[src/rtl/core_pkg.sv]
// ============================================================================
// core_pkg : shared core constants (data width, register index width, file size)
// Revision : 1.0
// ============================================================================
`default_nettype none

package core_pkg;

   localparam int XLEN = 32;
   localparam int REGW = 5;
   localparam int NREG = 32;

   localparam logic [REGW-1:0] ZERO_REG = '0;

endpackage : core_pkg

`default_nettype wire

[src/rtl/rr_arbiter.sv]
// ============================================================================
// rr_arbiter : one-hot grant to the first asserted request, searching upward
//              from i_ptr and wrapping (i_ptr = 0 gives fixed priority)
// Revision   : 1.0
// ============================================================================
`default_nettype none

module rr_arbiter #(
   parameter int NREQ = 3,
   parameter int PW   = 2
) (
   input  logic [NREQ-1:0] i_req,
   input  logic [PW-1:0]   i_ptr,
   output logic [NREQ-1:0] o_gnt
);

   logic w_found;
   int   w_dist;

   // k walks the priority order; requester j sits at distance (j - ptr) mod NREQ
   always_comb begin
      o_gnt   = '0;
      w_found = 1'b0;
      w_dist  = 0;
      for (int k = 0; k < NREQ; k++) begin
         for (int j = 0; j < NREQ; j++) begin
            w_dist = j - int'(i_ptr);
            if (w_dist < 0) begin
               w_dist = w_dist + NREQ;
            end
            if (!w_found && (w_dist == k) && i_req[j]) begin
               o_gnt[j] = 1'b1;
               w_found  = 1'b1;
            end
         end
      end
   end

endmodule : rr_arbiter

`default_nettype wire

[src/rtl/regfile_wb_arbiter.sv]
// ============================================================================
// regfile_wb_arbiter : shares the register file write port among NREQ
//                      write-back requesters and tracks pending writes.
// Config macro       : WB_ROUND_ROBIN_EN (defined = round-robin, else fixed
//                      priority with requester 0 highest)
// Revision           : 1.0
// ============================================================================
`default_nettype none

module regfile_wb_arbiter #(
   parameter int NREQ = 3,
   parameter int XLEN = core_pkg::XLEN,
   parameter int REGW = core_pkg::REGW
) (
   input  logic                 clk,
   input  logic                 rst,
   input  logic [NREQ-1:0]      req_valid,
   output logic [NREQ-1:0]      req_ready,
   input  logic [NREQ*REGW-1:0] req_rd_num,
   input  logic [NREQ*XLEN-1:0] req_rd_data,
   input  logic                 issue_valid,
   input  logic [REGW-1:0]      issue_rd,
   input  logic [REGW-1:0]      rs1_num,
   input  logic [REGW-1:0]      rs2_num,
   output logic                 rs1_busy,
   output logic                 rs2_busy,
   output logic                 rd_busy,
   output logic                 w_enable,
   output logic [REGW-1:0]      rd_num,
   output logic [XLEN-1:0]      rd_data
);

   import core_pkg::*;

   localparam int PW = (NREQ > 1) ? $clog2(NREQ) : 1;

   logic [NREQ-1:0] w_req;
   logic [NREQ-1:0] w_gnt;
   logic [PW-1:0]   w_ptr;
   logic            w_xfer;
   logic [REGW-1:0] w_win_rd;
   logic [XLEN-1:0] w_win_data;

   logic            r_wen;
   logic [REGW-1:0] r_rd_num;
   logic [XLEN-1:0] r_rd_data;
   logic [NREG-1:0] r_busy;
   logic [NREG-1:0] w_set;
   logic [NREG-1:0] w_clr;

   // Nothing may be granted while reset is held
   assign w_req     = req_valid & {NREQ{rst}};
   assign req_ready = w_gnt;
   assign w_xfer    = |w_gnt;

   rr_arbiter #(
      .NREQ (NREQ),
      .PW   (PW)
   ) u_arb (
      .i_req (w_req),
      .i_ptr (w_ptr),
      .o_gnt (w_gnt)
   );

`ifdef WB_ROUND_ROBIN_EN
   logic [PW-1:0] r_ptr;
   logic [PW-1:0] w_gnt_idx;

   always_comb begin
      w_gnt_idx = '0;
      for (int i = 0; i < NREQ; i++) begin
         if (w_gnt[i]) begin
            w_gnt_idx = PW'(i);
         end
      end
   end

   always_ff @(posedge clk or negedge rst) begin
      if (!rst) begin
         r_ptr <= '0;
      end else if (w_xfer) begin
         r_ptr <= (w_gnt_idx == PW'(NREQ - 1)) ? '0 : w_gnt_idx + 1'b1;
      end
   end

   assign w_ptr = r_ptr;
`else
   assign w_ptr = '0;
`endif

   always_comb begin
      w_win_rd   = '0;
      w_win_data = '0;
      for (int i = 0; i < NREQ; i++) begin
         if (w_gnt[i]) begin
            w_win_rd   = req_rd_num[i*REGW +: REGW];
            w_win_data = req_rd_data[i*XLEN +: XLEN];
         end
      end
   end

   // x0 writes are consumed here but never reach the write port
   always_ff @(posedge clk or negedge rst) begin
      if (!rst) begin
         r_wen     <= 1'b0;
         r_rd_num  <= '0;
         r_rd_data <= '0;
      end else if (w_xfer) begin
         r_wen     <= (w_win_rd != REGW'(ZERO_REG));
         r_rd_num  <= w_win_rd;
         r_rd_data <= w_win_data;
      end else begin
         r_wen     <= 1'b0;
      end
   end

   assign w_enable = r_wen;
   assign rd_num   = r_rd_num;
   assign rd_data  = r_rd_data;

   // Set is applied after clear so a same-index issue outlives the write-back
   assign w_set = (issue_valid && (issue_rd != REGW'(ZERO_REG))) ? (NREG'(1) << issue_rd) : '0;
   assign w_clr = w_xfer ? (NREG'(1) << w_win_rd) : '0;

   always_ff @(posedge clk or negedge rst) begin
      if (!rst) begin
         r_busy <= '0;
      end else begin
         r_busy <= ((r_busy & ~w_clr) | w_set) & ~NREG'(1);
      end
   end

   assign rs1_busy = r_busy[rs1_num] |
                     (r_wen && (r_rd_num == rs1_num) && (rs1_num != REGW'(ZERO_REG)));
   assign rs2_busy = r_busy[rs2_num] |
                     (r_wen && (r_rd_num == rs2_num) && (rs2_num != REGW'(ZERO_REG)));
   assign rd_busy  = r_busy[issue_rd] |
                     (r_wen && (r_rd_num == issue_rd) && (issue_rd != REGW'(ZERO_REG)));

endmodule : regfile_wb_arbiter

`default_nettype wire
[config.mk]
export PLATFORM = ihp-sg13g2
export DESIGN_NAME = regfile_wb_arbiter
export DESIGN_NICKNAME = d
export VERILOG_FILES = /design/src/rtl/core_pkg.sv /design/src/rtl/rr_arbiter.sv /design/src/rtl/regfile_wb_arbiter.sv
export SDC_FILE = /design/constraint.sdc
export NUM_CORES = 1
export LEC_CHECK = 0
export BUFFER_PORTS_ARGS = -buffer_cell sg13g2_buf_2
export CAP_MARGIN = 15
export CORE_MARGIN = 20
export CORE_UTILIZATION = 57
export CTS_CLUSTER_DIAMETER = 200
export DETAILED_ROUTE_END_ITERATION = 16
export GPL_ROUTABILITY_DRIVEN = 0
export GPL_TIMING_DRIVEN = 1
export PLACE_DENSITY_LB_ADDON = 0.25
export SETUP_SLACK_MARGIN = 0.15
export SLEW_MARGIN = 20
export SYNTH_ARGS = -nofsm -noshare
export SYNTH_HDL_FRONTEND = slang
export SYNTH_SLANG_ARGS = --single-unit
[constraint.sdc]
create_clock -name clk -period 3.17 [get_ports clk]
set_input_delay 0.1585 -clock clk [delete_from_list [all_inputs] [get_ports clk]]
set_output_delay 0.1585 -clock clk [all_outputs]
set_load 0.05 [all_outputs]
---- Word-level counts from Yosys, hierarchy flattened ----
Cells that the tools add are included.
word-level totals
  bits in registers ....................... 69
  word-level logic and storage cells ...... 54
  output and inout port bits .............. 44
  input port bits ......................... 132
cells by class
  mux-type cells .......................... 19
  bitwise gates (word level) .............. 7
  reduce and logical (&&, ||, !) cells .... 16
  shift-type cells ........................ 2
  equality and inequality tests ........... 3
  order comparisons ....................... 3
operators with widths
  kind                                                number
  two-way mux 32 bit                                  5
  left shift 1 x 5 -> 32 bit, first input constant    2
  bitwise AND 32 bit                                  1
  NOT 32 bit                                          1
  OR 32 bit                                           1
  nonzero test 5 bit                                  4
  < comparator 5 x 6 -> 1 bit, second input constant  3
  binary-select mux 1 bit (select 5 bit)              3
  equality test 5 bit                                 3
  two-way mux 5 bit                                   3
  logical AND 1 bit                                   9
  two-way mux 1 bit                                   8
  bitwise AND 3 bit                                   1
  OR 1 bit                                            3
  OR reduction 3 bit                                  1
  zero test 1 bit                                     2

---- Longest topological paths before layout ----
Gate-level depths: netlist of run 1.
  word-level depth ........................ 14
  mapped depth ............................ 10
  gate-level depth less buffers ........... 6

---- Cells and area by module ----
A second synthesis of run 1 with hierarchy kept.
unflattened totals
  cells, all modules ...................... 602
  area, all modules ....................... 8,813.2 µm²
modules (own cells, without submodules)
  module              seq. area each (µm²)  cells each  instances  area each (µm²)
  regfile_wb_arbiter  3,380.2               589         1          8,698.9
  rr_arbiter          0.0                   13          1          114.3

---- Worst setup path before layout of run 1 ----
Ideal clock, no wire load.
  path type ............................... input to output
  from .................................... input port rs2_num[0]
  to ...................................... output port rs2_busy
  data required time ...................... 3,012 ps
  buffers on the path ..................... 2
  arrival time ............................ 1,363 ps
  stages on the path ...................... 6
  slack ................................... 1,648 ps
  path through ............................ buf_1 > buf_2 > mux2_1 > mux4_1 > a22oi_1 > nand4_1
on the way
  word-level cells in the longest chain between the ends .. 4
  elaborated cells on any way between the ends .. 7
  classes of those cells .................. 1 x eq/ne; 2 x mux; 1 x bitwise; 3 x reduce/logical
ends and longest elaborated chain
  element                                                                         RTL line                   RTL
  from (decl)                                                                     regfile_wb_arbiter.sv:24   input logic [REGW-1:0] rs2_num,
  branches (longest 3 deep; another with binary-select mux 1 bit (select 5 bit))  -
  OR 1 bit (*)                                                                    regfile_wb_arbiter.sv:135  assign rs2_busy = r_busy[rs2_num] |
  to (decl)                                                                       regfile_wb_arbiter.sv:26   output logic rs2_busy,
Every way passes the cells marked *. The select of a mux whose other input is x is not followed.

---- Worst setup path in the final report of run 1 ----
  from .................................... input port req_valid[0]
  to ...................................... output port req_ready[1]
on the way
  word-level cells in the longest chain between the ends .. 5
ends and longest elaborated chain
  element            RTL line                  RTL
  from (decl)        regfile_wb_arbiter.sv:17  input logic [NREQ-1:0] req_valid,
  bitwise AND 3 bit  regfile_wb_arbiter.sv:52  assign w_req = req_valid & {NREQ{rst}};
  two-way mux 1 bit  rr_arbiter.sv:31          if (!w_found && (w_dist == k) && i_req[j]) begin
  zero test 1 bit    -
  logical AND 1 bit  rr_arbiter.sv:31
  two-way mux 1 bit  rr_arbiter.sv:31
  to (decl)          regfile_wb_arbiter.sv:18  output logic [NREQ-1:0] req_ready,
Every way passes these cells.

==> reports/summary.txt, run 1 <==
DRC violations left: 0
Yosys reg bits: 69
Combinational Power Share: 22.1%
crit path max fanout: 8
Final Core Density: 73.70%
crit path capture type: output port
Leakage: 0.3077 uW
most frequent cell after synthesis: o21ai_1
Clock Tree Root: buf_4
Clock Path Buffers: 2
# Taps: 0
dpl hpwl: 18970 microns
Post-synth top cells: o21ai_1 (105), dfrbpq_1 (69), a22oi_1 (50)
Core Area: 14230 sq um
fin area: 10490 sq um
Hold Path End: rd_data[14]
Startpoint Class: primary input
largest net degree at the start of global routing: 17
H-tree depth: 4
Fin. Hold Viols: 0
Post-Syn Nets: 676
Max Freq: 0.5926 GHz
period utilization: 53.24%
Post-DRT Antenna Nets: 0
Die Width: 162.0 microns
Power Total: 2678 uW
worst r2r path cells: 2
clk sink count: 69
Metal2 WL: 12300 microns
Routed Wire Length: 23930 microns
YS warnings: 1
synth top area cells: dfrbpq_1 (40%), o21ai_1 (11%), mux4_1 (8.5%)
starting density of the core: 59.63%
layout net count: 876
hold_sp: req_rd_data[14]
outcome: complete, but fails checks
Metal4 wire length: 1428 microns
DR vias: 5063
share of cells above drive strength 1: 26.69%
Synth area leader: dfrbpq_1
die area: 26250 sq um
Multi-input gate area: 4398 sq um
syn_area_per_cell: 15.60 sq um
pwr dens: 255.3 nW/um^2
library cells used by synthesis: 35
Int Pwr: 1974 uW
Hold Crit Class: primary input to register
PortBufs: 175
Worst R2R End: r_busy[31]
sequential fraction of the synthesis area: 39.84%
first-pass GRT wire length: 35400 microns
I/O pin count: 176
Slew Viols, Final: 0
Post-CTS Setup Inserts: 0
Reg2Reg Setup Slack: 2550 ps
dominant synthesized flop cell: dfrbpq_1
GRT Total Usage: 12.06%
type of the worst setup path: primary input to output port
dpl cell area: 9856 sq um
worst clock skew: 0 ps
RSZ-0062 raised after global routing: false
Mapped Cells: 544
average wire per standard cell: 31.78 microns
Crit path arrival time: 1530 ps
Tmin final: 1688 ps
Slew HR: 78.24%
grt total ovfl: 0
switching share of power: 26.28%
initial antenna violation count: 0
1st-iter DRT viols: 320
max-fanout violation count: 1
register area: 3380 sq um
Slew @ Worst Pin: 545.5 ps
post-route setup TNS: 0 ps
wire length on Metal3: 10200 microns
vias in the first global route: 4868
total CTS buffers: 17
Area growth syn-to-layout: 23.58%
WHS Path Cells: 3
Clock Latency Late Sink: 320 ps
violated checks: fanout limit
First-pass DRT Iterations: 4
Peak VDD IR: 3860 uV
Yosys top cell area share: 39.84%
clock power share: 24.0%
synthesized area: 8486 sq um
Die Ht: 162.0 microns
CTS tree: done
vias per cell: 6.724
Critical Path RT: 3010 ps
row cnt: 31
FILL cells: 663
sequential share of power: 53.9%
total of max-cap violations: 0
reg2reg start: r_busy[31]
CTS clk-pin slew, worst paths: 30 ps
Final setup viols: 0
Sw Pwr: 703.8 uW
Antenna Cells: 0
## cell usage in the layout (no fill, tap or decap), types with 2 or more instances in the layout
cell type      instances
inv_1                 37
nand2b_1              19
a21oi_1               34
and2_1                 7
dlygate4sd3_1         11
nand2_2                2
nand4_1                4
a21o_2                 2
nor2b_1               11
dfrbpq_1              69
nor2_1                17
nand2_1               47
nor4_1                 5
a221oi_1               4
mux4_1                19
nand3b_1               3
or2_1                  4
o21ai_1              105
or3_1                  2
buf_1                 48
nand3_1               18
a22oi_1               50
buf_8                 16
buf_2                175
a21o_1                 6
nor2_2                 3
xor2_1                 9
xnor2_1                3
nor3_1                 7
mux2_1                11
## logic make-up after synthesis
kind of cell,count (synthesis),synth area share (%)
AO/OA/AOI/OAI,202,23.35
buffers and inverters,79,8.341
AND/OR/NAND/NOR,152,15.53
multiplexers,30,10.89
flip-flops,69,39.84
XOR/XNOR,12,2.053
## critical path, stage by stage
cell	delay, ps
buf_2	60
buf_1	130
nor2b_1	150
and2_1	220
buf_1	200
buf_1	190
buf_1	210
buf_2	200
## per-layer routing
metal	track usage, %	part of all wire, %
Metal5	0	0
Metal2	31.76	51
Metal3	17.83	43
Metal4	0.3655	6.0
## state kept, by name, indices dropped and copies added (netlist names)
register  count
rd_num        5
r_busy       31
w_enable      1
rd_data      32
## what timing repair did
item	CTS	global route
hold buffers	9	2
gates resized for setup	0	0
endpoints found under the hold margin	9	2
## power groups by stage
stage                     Combinational, uW  Clock (uW)  Sequential [uW]
after floorplan                         305           0             1500
after global placement                  559           0             1440
after detailed placement                574           0             1450
after CTS                               584         646             1440
after global routing                    634         685             1450
final                                   592         642             1440
## layout make-up
cell class	instances	share of cell area (%)
clock buffers	17	3.737
inverters	26	1.349
multi-input cells	396	41.94
repair buffers	234	20.17
flip-flops and latches	69	32.23
clock inverters	11	0.5709
## worst max path at each step
stage	startpoint	to	slack, ps	depth (start not counted)
2_1_floorplan	rs2_num[0]	rs2_busy	1650	6
6_report	req_valid[0]	req_ready[1]	1480	8
3_5_place_dp	rst	r_busy[11]	1510	10
5_1_grt	req_valid[0]	req_ready[1]	1390	8
3_3_place_gp	req_valid[0]	req_ready[1]	1590	8
4_1_cts	req_valid[0]	req_ready[1]	1510	8
## stage by stage
stage	worst slack, ps	std cells	hold slack [ps]
floorplan	1648	544	255.5
global placement	1588	714	283.5
finish	1482	753	22.21
global route	1395	753	8.825
CTS	1508	751	1.397
detailed placement	1508	714	287.8
Power figures use the tool's default switching activity.
==> run 2, diff against run 1 <==
Settings changed: CORE_UTILIZATION 57 to 53.
Clock period 3.17 ns to 1.7 ns, I/O delays scaled along.
==> run 2 against run 1 <==
Net effect:
- the run still ends with fanout limit unresolved
- via count up 4.8%
- sequential share of layout area shrank 1.7 points
- non-clock buffer count up 38
- highest routed layer unchanged
==> reports/summary.txt, run 2 (synthesized netlist as in run 1, its figures left out) <==
starting density of the core: 55.57% (was 59.63%)
worst clock skew: 0 ps (unchanged)
vias per cell: 6.709 (was 6.724)
Critical Path RT: 1910 ps (was 3010 ps)
Hold WS: 46.23 ps (was 22.21 ps)
pwr dens: 459.5 nW/um^2 (was 255.3 nW/um^2)
Core Area: 15270 sq um (was 14230 sq um)
Clock Tree Root: buf_4 (unchanged)
max FFs per register: 32 (unchanged)
Crit path arrival time: 1640 ps (was 1530 ps)
PortBufs: 175 (unchanged)
Die Ht: 166.5 microns (was 162.0 microns)
H-tree depth: 4 (unchanged)
CTS tree: done (unchanged)
Slew HR: 83.58% (was 78.24%)
WHS Path Cells: 3 (unchanged)
Fin. Hold Viols: 0 (unchanged)
crit path buf inv count: 5 (was 6)
Routed Wire Length: 25160 microns (was 23930 microns)
Combinational Power Share: 23.4% (was 22.1%)
Post-CTS Setup Inserts: 0 (unchanged)
Final setup viols: 0 (unchanged)
crit path capture type: register (was output port)
DR vias: 5307 (was 5063)
Area growth syn-to-layout: 30.60% (was 23.58%)
layout net count: 914 (was 876)
period utilization: 83.99%
CP Depth: 9 (was 8)
share of cells above drive strength 1: 26.04% (was 26.69%)
Reg2Reg Setup Slack: 870 ps (was 2550 ps)
violated checks: fanout limit (unchanged)
CTS clk-pin slew, worst paths: 30 ps (about the same)
Sw Pwr: 1339 uW (was 703.8 uW)
GRT Total Usage: 12.02% (was 12.06%)
switching share of power: 26.30% (was 26.28%)
Slew Viols, Final: 0 (unchanged)
total of max-cap violations: 0 (unchanged)
First-pass DRT Iterations: 5 (was 4)
worst r2r path cells: 3 (was 2)
Antenna Cells: 0 (unchanged)
I/O pin count: 176 (unchanged)
grt total ovfl: 0 (unchanged)
Int Pwr: 3752 uW (was 1974 uW)
Max Freq: 0.7004 GHz
CP max stage cell: dlygate4sd3_1 (was and2_1)
Hold Crit Class: primary input to register (unchanged)
Top cell by count, worst path: buf_1 (unchanged)
RSZ-0062 raised after global routing: false (unchanged)
Tmin final: 1428 ps
Power Total: 5092 uW (was 2678 uW)
# Taps: 0 (unchanged)
hold_sp: issue_valid (was req_rd_data[14])
dpl hpwl: 19180 microns (was 18970 microns)
die area: 27730 sq um (was 26250 sq um)
Post-DRT Antenna Nets: 0 (unchanged)
Clock Path Buffers: 2 (unchanged)
vias in the first global route: 5161 (was 4868)
max-fanout violation count: 1 (unchanged)
Startpoint Class: primary input (unchanged)
clk sink count: 69 (unchanged)
Metal4 wire length: 1823 microns (was 1428 microns)
Final Core Density: 72.58% (was 73.70%)
row cnt: 32 (was 31)
initial antenna violation count: 0 (unchanged)
max incr delay on CP: 390 ps (was 220 ps)
average wire per standard cell: 31.80 microns (was 31.78 microns)
most common cell after layout, fill and taps aside: buf_2 (unchanged)
largest net degree at the start of global routing: 17 (unchanged)
first-pass GRT wire length: 37910 microns (was 35400 microns)
Peak VDD IR: 5654 uV (was 3860 uV)
placed cells: 718 (was 714)
type of the worst setup path: primary input to register (was primary input to output port)
Clock Latency Late Sink: 330 ps (was 320 ps)
crit path max fanout: 8 (unchanged)
Leakage: 0.3530 uW (was 0.3077 uW)
FILL cells: 669 (was 663)
Hold Path End: r_busy[25] (was rd_data[14])
commonest cells after routing, fill and taps aside: buf_2 (176), o21ai_1 (105), dfrbpq_1 (66) (was buf_2 (175), o21ai_1 (105), dfrbpq_1 (69))
post-route setup TNS: 0 ps (unchanged)
total CTS buffers: 17 (unchanged)
Metal2 WL: 12880 microns (was 12300 microns)
sequential share of power: 52.9% (was 53.9%)
Worst path top cell family by delay: buffers and inverters (unchanged)
reg2reg start: rd_data[6] (was r_busy[31])
Die Width: 166.5 microns (was 162.0 microns)
1st-iter DRT viols: 380 (was 320)
crit-path cells: buf_2, buf_1, nor2b_1, and2_1, buf_1, buf_1, a22oi_1, a22oi_1, dlygate4sd3_1 (was buf_2, buf_1, nor2b_1, and2_1, buf_1, buf_1, buf_1, buf_2)
Non-Filler Instances: 791 (was 753)
clock power share: 23.7% (was 24.0%)
wire length on Metal3: 10450 microns (was 10200 microns)
DRC violations left: 0 (unchanged)
outcome: complete, but fails checks (unchanged)
Worst R2R End: rd_data[6] (was r_busy[31])
Slew @ Worst Pin: 411.7 ps (was 545.5 ps)
[run 2: cell types whose count changed in the layout (fill, tap and decap cells not counted), moves of 3 or more]
cell | before | now
dfrbpq_2 | 0 | 3
dfrbpq_1 | 69 | 66
dlygate4sd3_1 | 11 | 45
buf_1 | 48 | 51
[run 2: worst register-to-register path, stage delays in order, from the launching register on]
cell           delay [ps]
dfrbpq_1              190
inv_1                  50
a22oi_1                90
dlygate4sd3_1         390
[run 2: power by group through the flow]
stage	clock [uW]	sequential, uW	combinational [uW]
3_3_place_gp	0	2690	1040
3_5_place_dp	0	2700	1080
6_report	1210	2690	1190
4_1_cts	1210	2680	1170
2_1_floorplan	0	2800	569
5_1_grt	1280	2710	1270
[run 2: how the worst max path moves through the flow]
stage,from,endpoint
6_report,req_valid[0],rd_data[25]
3_5_place_dp,rst,rd_data[19]
5_1_grt,r_busy[14],rs1_busy
2_1_floorplan,rs2_num[0],rs2_busy
3_3_place_gp,rst,rd_data[22]
4_1_cts,rd_num[4],rs2_busy
[run 2: layer usage]
metal	GRT usage [%]	part of all wire [%]	vias up
Metal1	-	-	2521
Metal5	0	0	-
Metal4	0.9871	7.2	0
Metal2	31.68	51	2492
Metal3	17.26	42	294
[run 2: through the flow]
stage               worst slack, ps  cell area, sq um
floorplan                     325.3              8486
global placement              373.2              9887
detailed placement            257.1              9887
CTS                           205.2             11070
global route                  177.3             11080
finish                        272.1             11080
[run 2: cell type report]
type / instances / area [sq um] / share of cell area, %
Clock buffer: 17 / 391.9 / 3.536
Clock inverter: 11 / 59.88 / 0.5403
Inverter: 26 / 141.5 / 1.277
Multi-Input combinational cell: 396 / 4402 / 39.72
Sequential cell: 69 / 3386 / 30.55
Timing Repair Buffer: 272 / 2702 / 24.38
[run 2: repair_timing]
action	in CTS	in global routing
hold buffers	45	0
endpoints found under the setup margin	0	8
hold endpoints to repair	32	0
gates resized for setup	0	4
